$ cat config.mk
export PLATFORM = asap7
export DESIGN_NAME = instruction_decode_stage_flat
export DESIGN_NICKNAME = d
export VERILOG_FILES = /design/src/rtl/instruction_decode_stage_pkg.sv /design/src/rtl/instruction_decode_stage_if.sv /design/src/rtl/instruction_decode_stage_decode_fields.sv /design/src/rtl/instruction_decode_stage.sv /design/src/flat_wrapper.sv
export SDC_FILE = /design/constraint.sdc
export NUM_CORES = 1
export LEC_CHECK = 0
export ABC_AREA = 1
export ABC_CLOCK_PERIOD_IN_PS = 280
export BUFFER_PORTS_ARGS = -buffer_cell BUFx2_ASAP7_75t_R
export CAP_MARGIN = 20
export CORE_MARGIN = 0.75
export CORE_UTILIZATION = 35
export CORNER = TC
export DETAILED_ROUTE_END_ITERATION = 7
export GPL_TIMING_DRIVEN = 0
export PLACE_DENSITY = 0.66
export SKIP_CTS_REPAIR_TIMING = 1
export SLEW_MARGIN = 30
export SYNTH_ARGS = -nofsm -noshare
export SYNTH_HDL_FRONTEND = slang
export SYNTH_SLANG_ARGS = --single-unit
$ cat constraint.sdc
# times in ps, capacitances in fF
create_clock -name clk -period 280 [get_ports clk]
set_clock_uncertainty 5 [all_clocks]
set_input_delay 28 -clock clk [delete_from_list [all_inputs] [get_ports clk]]
set_output_delay 28 -clock clk [all_outputs]
set_load 10 [all_outputs]
$ cat src/rtl/instruction_decode_stage_pkg.sv
// rtl/instruction_decode_stage_pkg.sv - ISA constants, FSM state type and instruction class helpers
package sm_isa_pkg;

  localparam logic [2:0] OPC_ALU = 3'b101;
  localparam logic [2:0] OPC_MOV = 3'b110;

  localparam logic [1:0] ALU_ADD = 2'b00;
  localparam logic [1:0] ALU_CMP = 2'b01;
  localparam logic [1:0] ALU_AND = 2'b10;
  localparam logic [1:0] ALU_MVN = 2'b11;

  localparam logic [1:0] MOV_REG = 2'b00;
  localparam logic [1:0] MOV_IMM = 2'b10;

  typedef enum logic [1:0] {
    IDLE   = 2'd0,
    READ_A = 2'd1,
    READ_B = 2'd2,
    VALID  = 2'd3
  } state_t;

  // Rn is read for every two-operand ALU instruction (MVN has only Rm)
  function automatic logic needs_a(input logic [2:0] opc, input logic [1:0] op);
    return (opc == OPC_ALU) && (op != ALU_MVN);
  endfunction

  // Rm is read by every ALU instruction and by register MOV
  function automatic logic needs_b(input logic [2:0] opc, input logic [1:0] op);
    return (opc == OPC_ALU) || ((opc == OPC_MOV) && (op == MOV_REG));
  endfunction

  // CMP only sets flags; MOV op 01/11 are unassigned encodings
  function automatic logic wr_en_of(input logic [2:0] opc, input logic [1:0] op);
    case (opc)
      OPC_ALU: return op != ALU_CMP;
      OPC_MOV: return (op == MOV_REG) || (op == MOV_IMM);
      default: return 1'b0;
    endcase
  endfunction

endpackage

$ cat src/rtl/instruction_decode_stage_if.sv
// rtl/instruction_decode_stage_if.sv - instruction-in and decoded-bundle-out handshake bundle
interface instruction_decode_stage_if #(
  parameter int DW = 16,
  parameter int RW = 3
);
  logic          in_valid;
  logic          in_ready;
  logic [15:0]   in_instr;
  logic          out_valid;
  logic          out_ready;
  logic [2:0]    opcode;
  logic [1:0]    op;
  logic [1:0]    alu_op;
  logic [1:0]    shift;
  logic [2:0]    cond;
  logic [DW-1:0] sximm5;
  logic [DW-1:0] sximm8;
  logic [RW-1:0] wr_num;
  logic          wr_en_req;
  logic [RW-1:0] rd_num;
  logic          rd_load_a;
  logic          rd_load_b;
  logic          illegal;

  modport slave (
    input  in_valid, in_instr, out_ready,
    output in_ready, out_valid, opcode, op, alu_op, shift, cond, sximm5, sximm8,
           wr_num, wr_en_req, rd_num, rd_load_a, rd_load_b, illegal
  );

  modport master (
    output in_valid, in_instr, out_ready,
    input  in_ready, out_valid, opcode, op, alu_op, shift, cond, sximm5, sximm8,
           wr_num, wr_en_req, rd_num, rd_load_a, rd_load_b, illegal
  );
endinterface

$ cat src/rtl/instruction_decode_stage_decode_fields.sv
// rtl/instruction_decode_stage_decode_fields.sv - field extraction and immediate sign extension
module decode_fields #(
  parameter int DW = 16
) (
  input  logic [15:0]   ir,
  output logic [2:0]    opcode,
  output logic [1:0]    op,
  output logic [2:0]    rn,
  output logic [2:0]    rd,
  output logic [1:0]    shift,
  output logic [2:0]    rm,
  output logic [DW-1:0] sximm5,
  output logic [DW-1:0] sximm8
);

  assign opcode = ir[15:13];
  assign op     = ir[12:11];
  assign rn     = ir[10:8];
  assign rd     = ir[7:5];
  assign shift  = ir[4:3];
  assign rm     = ir[2:0];
  assign sximm5 = {{(DW-5){ir[4]}}, ir[4:0]};
  assign sximm8 = {{(DW-8){ir[7]}}, ir[7:0]};

endmodule

$ cat src/rtl/instruction_decode_stage.sv
// rtl/instruction_decode_stage.sv - instruction register, read sequencing FSM and decoded outputs
module instruction_decode_stage
  import sm_isa_pkg::*;
#(
  parameter int DW = 16,
  parameter int RW = 3
) (
  input logic                    clk,
  input logic                    reset_n,
  instruction_decode_stage_if.slave bus
);

  if (RW != 3) begin : g_rw_check
    $error("RW must be 3 for the 16-bit encoding");
  end
  if (DW < 8 || DW > 64) begin : g_dw_check
    $error("DW must lie in 8..64");
  end

  state_t        state;
  state_t        state_nxt;
  logic [15:0]   ir;
  logic [2:0]    opcode;
  logic [1:0]    op;
  logic [2:0]    rn;
  logic [2:0]    rd;
  logic [2:0]    rm;
  logic [1:0]    shift;
  logic [DW-1:0] sximm5;
  logic [DW-1:0] sximm8;
  logic          in_ready_c;
  logic          out_valid_c;
  logic [RW-1:0] rd_num_c;
  logic          rd_load_a_c;
  logic          rd_load_b_c;
  logic          accept;

  decode_fields #(.DW(DW)) u_fields (
    .ir     (ir),
    .opcode (opcode),
    .op     (op),
    .rn     (rn),
    .rd     (rd),
    .shift  (shift),
    .rm     (rm),
    .sximm5 (sximm5),
    .sximm8 (sximm8)
  );

  assign accept = bus.in_valid && in_ready_c;

  // State register and instruction register; IR only loads on an accepted handshake
  always_ff @(posedge clk) begin
    if (!reset_n) begin
      state <= IDLE;
      ir    <= 16'h0000;
    end else begin
      state <= state_nxt;
      if (accept) begin
        ir <= bus.in_instr;
      end
    end
  end

  // Next state and handshake/read strobes; the accept-time class comes from in_instr since IR is not loaded yet
  always_comb begin
    state_nxt   = state;
    in_ready_c  = 1'b0;
    out_valid_c = 1'b0;
    rd_num_c    = '0;
    rd_load_a_c = 1'b0;
    rd_load_b_c = 1'b0;
    case (state)
      IDLE: begin
        in_ready_c = 1'b1;
        if (bus.in_valid) begin
          if (needs_a(bus.in_instr[15:13], bus.in_instr[12:11])) begin
            state_nxt = READ_A;
          end else if (needs_b(bus.in_instr[15:13], bus.in_instr[12:11])) begin
            state_nxt = READ_B;
          end else begin
            state_nxt = VALID;
          end
        end
      end
      READ_A: begin
        rd_num_c    = RW'(rn);
        rd_load_a_c = 1'b1;
        state_nxt   = needs_b(opcode, op) ? READ_B : VALID;
      end
      READ_B: begin
        rd_num_c    = RW'(rm);
        rd_load_b_c = 1'b1;
        state_nxt   = VALID;
      end
      VALID: begin
        out_valid_c = 1'b1;
        if (bus.out_ready) begin
          state_nxt = IDLE;
        end
      end
      default: state_nxt = IDLE;
    endcase
  end

  assign bus.in_ready  = in_ready_c;
  assign bus.out_valid = out_valid_c;
  assign bus.rd_num    = rd_num_c;
  assign bus.rd_load_a = rd_load_a_c;
  assign bus.rd_load_b = rd_load_b_c;

  assign bus.opcode    = opcode;
  assign bus.op        = op;
  assign bus.alu_op    = op;
  assign bus.cond      = rn;
  assign bus.shift     = shift;
  assign bus.sximm5    = sximm5;
  assign bus.sximm8    = sximm8;
  assign bus.wr_num    = ((opcode == OPC_MOV) && (op == MOV_IMM)) ? RW'(rn) : RW'(rd);
  assign bus.wr_en_req = wr_en_of(opcode, op);
  // Gated off in IDLE so the cleared IR (opcode 000) does not flag illegal out of reset
  assign bus.illegal   = (state != IDLE) && (opcode != OPC_ALU) && (opcode != OPC_MOV);

endmodule
$ cat src/flat_wrapper.sv
// flat-port wrapper written by rule: the top's interface ports become plain ports
module instruction_decode_stage_flat import sm_isa_pkg::*;
#(
  parameter int DW = 16,
  parameter int RW = 3
)
  (clk, reset_n, bus_in_valid, bus_in_instr, bus_out_ready, bus_in_ready, bus_out_valid, bus_opcode, bus_op, bus_alu_op, bus_shift, bus_cond, bus_sximm5, bus_sximm8, bus_wr_num, bus_wr_en_req, bus_rd_num, bus_rd_load_a, bus_rd_load_b, bus_illegal);
  instruction_decode_stage_if #(.DW(DW), .RW(RW)) bus_i ();
  input logic clk;
  input logic reset_n;
  input wire logic [$bits(bus_i.in_valid)-1:0] bus_in_valid;
  input wire logic [$bits(bus_i.in_instr)-1:0] bus_in_instr;
  input wire logic [$bits(bus_i.out_ready)-1:0] bus_out_ready;
  output wire logic [$bits(bus_i.in_ready)-1:0] bus_in_ready;
  output wire logic [$bits(bus_i.out_valid)-1:0] bus_out_valid;
  output wire logic [$bits(bus_i.opcode)-1:0] bus_opcode;
  output wire logic [$bits(bus_i.op)-1:0] bus_op;
  output wire logic [$bits(bus_i.alu_op)-1:0] bus_alu_op;
  output wire logic [$bits(bus_i.shift)-1:0] bus_shift;
  output wire logic [$bits(bus_i.cond)-1:0] bus_cond;
  output wire logic [$bits(bus_i.sximm5)-1:0] bus_sximm5;
  output wire logic [$bits(bus_i.sximm8)-1:0] bus_sximm8;
  output wire logic [$bits(bus_i.wr_num)-1:0] bus_wr_num;
  output wire logic [$bits(bus_i.wr_en_req)-1:0] bus_wr_en_req;
  output wire logic [$bits(bus_i.rd_num)-1:0] bus_rd_num;
  output wire logic [$bits(bus_i.rd_load_a)-1:0] bus_rd_load_a;
  output wire logic [$bits(bus_i.rd_load_b)-1:0] bus_rd_load_b;
  output wire logic [$bits(bus_i.illegal)-1:0] bus_illegal;
  assign bus_i.in_valid = bus_in_valid;
  assign bus_i.in_instr = bus_in_instr;
  assign bus_i.out_ready = bus_out_ready;
  assign bus_in_ready = bus_i.in_ready;
  assign bus_out_valid = bus_i.out_valid;
  assign bus_opcode = bus_i.opcode;
  assign bus_op = bus_i.op;
  assign bus_alu_op = bus_i.alu_op;
  assign bus_shift = bus_i.shift;
  assign bus_cond = bus_i.cond;
  assign bus_sximm5 = bus_i.sximm5;
  assign bus_sximm8 = bus_i.sximm8;
  assign bus_wr_num = bus_i.wr_num;
  assign bus_wr_en_req = bus_i.wr_en_req;
  assign bus_rd_num = bus_i.rd_num;
  assign bus_rd_load_a = bus_i.rd_load_a;
  assign bus_rd_load_b = bus_i.rd_load_b;
  assign bus_illegal = bus_i.illegal;
  instruction_decode_stage #(.DW(DW), .RW(RW)) u_core (.clk(clk), .reset_n(reset_n), .bus(bus_i));
endmodule
======== Word-level counts from Yosys, hierarchy flattened ========
Cells that the tools add are included.
word-level totals
  flip-flop bits (word level) ............. 18
  logic and storage cells ................. 44
cells by class
  equality and inequality tests ........... 14
  multiplexer cells ....................... 13
  reduce and logical (&&, ||, !) cells .... 15
operators by type and width
  kind                number
  $eq 3x3->1 const B  4
  $pmux 2 s4          1
  $logic_and 1x1->1   7
  $eq 2x2->1 const B  3
  $logic_not 2->1     3
  $mux 1              6
  $mux 2              3
  $ne 2x2->1 const B  3
  $ne 3x3->1 const B  2
  $pmux 3 s2          1
  $logic_or 1x1->1    3
  $mux 3              1
  $eq 2x1->1 const B  1
  $ne 2x1->1 const B  1
  $pmux 1 s2          1
  $reduce_and 2->1    1
  $reduce_bool 2->1   1

======== Depth between registers and ports, before layout ========
  depth in word-level cells ............... 7
  depth in mapped cells ................... 6

======== Modules after synthesis ========
Synthesis repeated with hierarchy kept, for this count alone.
second synthesis, totals
  cell total of the unflattened synthesis .. 188
  area total of the unflattened synthesis .. 19.144 µm²
by module, submodules not included
  module                    instances  cells an instance  area each (µm²)  seq. area each (µm²)
  instruction_decode_stage  1          140                15.644           5.249
  decode_fields             1          48                 3.499            0.000

======== Least setup slack after synthesis ========
Ideal clock, no wire load.
  kind .................................... register to output
  from .................................... reg u_core.ir[11]
  to ...................................... out bus_wr_num[0]
  data arrival time ....................... 214.1 ps
  slack ................................... 32.9 ps
  stages on the path, launching flop included .. 6
  cells stage by stage .................... DFFHQNx1 INVx3 OR4x1 NOR2x2 NOR2x1 AO21x2
between the ends
  word-level cells in the longest chain between the ends .. 3
RTL lines
  item                      RTL line                         RTL
  start: declaration        instruction_decode_stage.sv:22   logic [15:0] ir;
  start signal: assignment  instruction_decode_stage.sv:60   ir <= bus.in_instr;
  $eq 2x2->1                instruction_decode_stage.sv:119  assign bus.wr_num = ((opcode == OPC_MOV) && (op == MOV_IMM)) ? RW'(rn) : RW'(rd);
  $logic_and 1x1->1         instruction_decode_stage.sv:119
  $mux 3                    instruction_decode_stage.sv:119
  end: declaration          flat_wrapper.sv:23               output wire logic [$bits(bus_i.wr_num)-1:0] bus_wr_num;
No other way between the ends.

======== Worst setup path in the final report ========
Same ends and word-level chain as after synthesis.

==> flow_metrics.tcl <==
set metrics [dict create \
    coreArea_sq_um 47.0 \
    wl_um 386 \
    synth_adder_area_share_pct 0 \
    worstPathCellList "INVx3 -> OR4x1 -> NOR2x2 -> NOR2x1 -> AO21x2 -> BUFx6f" \
    holdPathStages 3 \
    reg2reg_depth 5 \
    critPathMaxStageDelay_ps 65 \
    power_frac_seq_pct 27.5 \
    die-area_sq_um 72.1 \
    via_per_inst 5.10 \
    timing.final.crit_share_pct 104 \
    maxSlewViolCount 0 \
    clock_path_buffers 2 \
    maxCapViolations 0 \
    status "complete, but fails checks" \
    setup_viol 3 \
    synth_area_leaders "DFFHQNx1 (31%), BUFx2 (13%), NAND2x1 (12%), OA211x2 (11%), INVx1 (8.4%)" \
    final.setup.worst_slack_ps -9.82 \
    internal-power_uw 171 \
    postRouteAntennaNets 0 \
    place.gp.congestion 0.557 \
    final_util_pct 53.6 \
    drt_iter0_drc 7 \
    combPwrFrac_pct 63.1 \
    power.density_nw_per_um2 14100 \
    grt_util_all_layers_pct 6.78 \
    synth_comb_area_leader "simple AND/OR/NAND/NOR gates" \
    drive_above_1_share_pct 60.7 \
    async_flop_share_pct 0 \
    yosysSeqAreaShare_pct 30.7 \
    initial_core_util_pct 36.4 \
    grt_first_pass_wirelength_um 603 \
    crit_fanout 6 \
    dr_wl_m4_um 54 \
    synth_cell_types 23 \
    numCtsBuffers 3 \
    synth_area_sq_um 17.1 \
    max-vdd-ir-drop_mv 2.21 \
    grt_max_degree 16 \
    synth_common_cells "INVx1 (33), BUFx2 (30), NAND2x1 (23), DFFHQNx1 (18), OA211x2 (16)" \
    max_freq_mhz 3450 \
    wl_m2_um 139 \
    ys_ff_latch 18 \
    finalHoldViolations 0 \
    end_kind "primary output" \
    io_pins 76 \
    synth_warnings 1 \
    die_y_um 8.49 \
    slowest_stage "DFFHQNx1" \
    synth_ff_type "DFFHQNx1" \
    rrSetupSlack_ps 54 \
    violations "setup timing" \
    syn_to_final_growth_pct 47.4 \
    antenna_cells 0 \
    nNetsFinal 269 \
    synth.largest_area_cell "DFFHQNx1" \
    timing.hold.ws_ps 8.36 \
    p_leak_uw 0.0239 \
    tritoncts "done" \
    rows 25 \
    worst_pin_slew_ps 83.9 \
    root_buffer "BUFx2" \
    hold_path.class "input pin to flip-flop" \
    path_clk_slew_ps 30 \
    p_switching_uw 185 \
    cts_sinks 18 \
    route.m3.wl_um 162 \
    min_period_ps 290 \
    max_slew_margin_pct 73.8 \
    rsz0062_at_grt "yes" \
    grt_pass1_vias 1420 \
    synth_area_per_cell_sq_um 0.106 \
    dp_hpwl_um 311 \
    crit_type "flip-flop to primary output" \
    syn_nets 181 \
    synth_compound_area_share_pct 18.9 \
    wl_per_cell_um 1.30 \
    start_kind "flip-flop" \
    clk_latency_ps 44 \
    vias 1515 \
    switching_share_pct 52.0 \
    dr.pass1.iters 3 \
    synth_simple_gate_area_share_pct 26.7 \
    cp.required_ps 247 \
    dieWidth_um 8.49 \
    synth.most_common_cell "INVx1" \
    p_clk_share_pct 9.4 \
    postSynthCellCount 161 \
    htreeDepth 1 \
    arrival_ps 257 \
    nFillCells 277 \
    drc_errors 0 \
    yosys.area_share.xor_xnor_pct 0 \
    grt_overflow 0 \
    port_buffers 75 \
    synth_top_area_share_pct 30.7 \
]
cell usage in the layout (no fill, tap or decap), types with 4 or more instances in the layout:
cell type	instances
BUFx2	105
INVx1	32
NAND2x1	23
OA211x2	16
DFFHQNx1	16
BUFx3	9
NOR2x1	8
OR3x1	4
BUFx6f	4
AOI21x1	4
critical path: cells and delay by family, from the launching register on:
| family | cells | cell delay [ps] |
|---|---|---|
| flops | 1 | 65 |
| buf+inv | 2 | 34 |
| compound gates | 1 | 28 |
| simple gates | 3 | 85 |
routing by layer:
layer  GRT usage (%)  share of wire [%]
M7                 0                  0
M6                 0                  0
M5              3.51                7.8
M4              4.65                 14
M3              11.9                 42
M2              13.5                 36
kinds of logic after synthesis:
kind of cell / Yosys count
compound gates: 28
buf+inv: 68
flops: 18
simple gates: 47
stage by stage:
stage / std cells / worst slack [ps] / total power (uW) / TNS (ps) / area [sq um]
4_1_cts: 289 / -28.1 / 350 / -94.1 / 24.3
6_report: 297 / -9.82 / 357 / -27.9 / 25.2
2_1_floorplan: 161 / 32.9 / 275 / 0 / 17.1
3_5_place_dp: 286 / 25.7 / 319 / 0 / 24.0
3_3_place_gp: 286 / 26.1 / 318 / 0 / 24.0
5_1_grt: 297 / -21.6 / 367 / -62.6 / 25.2
cell type report:
class / count / area [sq um] / area share [%]
clock buffer: 3 / 0.219 / 0.867
inverter: 36 / 1.66 / 6.59
buffer: 32 / 2.42 / 9.60
multi-input combinational: 75 / 7.80 / 30.9
sequential: 18 / 5.28 / 20.9
timing repair buffer: 83 / 6.39 / 25.3
tap: 50 / 1.46 / 5.78
sequential cells by signal (all words and copies together), names as in the netlist:
| register | cells |
|---|---|
| u_core.ir | 16 |
| u_core.state | 2 |
final timing paths:
path	from	to
worst max-delay path	u_core.ir[11]$_SDFFE_PN0P_	bus_wr_num[0]
worst min-delay path	reset_n	u_core.state[0]$_SDFFE_PN0P_
worst max register to register	u_core.state[0]$_SDFFE_PN0P_	u_core.ir[4]$_SDFFE_PN0P_
worst min register to register	u_core.ir[2]$_SDFFE_PN0P_	u_core.ir[2]$_SDFFE_PN0P_
power groups by stage:
stage          sequential (uW)  clock (uW)  combinational, uW
2_1_floorplan              101           0                174
3_3_place_gp               101           0                217
3_5_place_dp               102           0                217
4_1_cts                   98.3        33.8                218
5_1_grt                   98.9        36.4                232
6_report                  98.2        33.4                225
No activity file was read; power rests on OpenSTA's default activity.
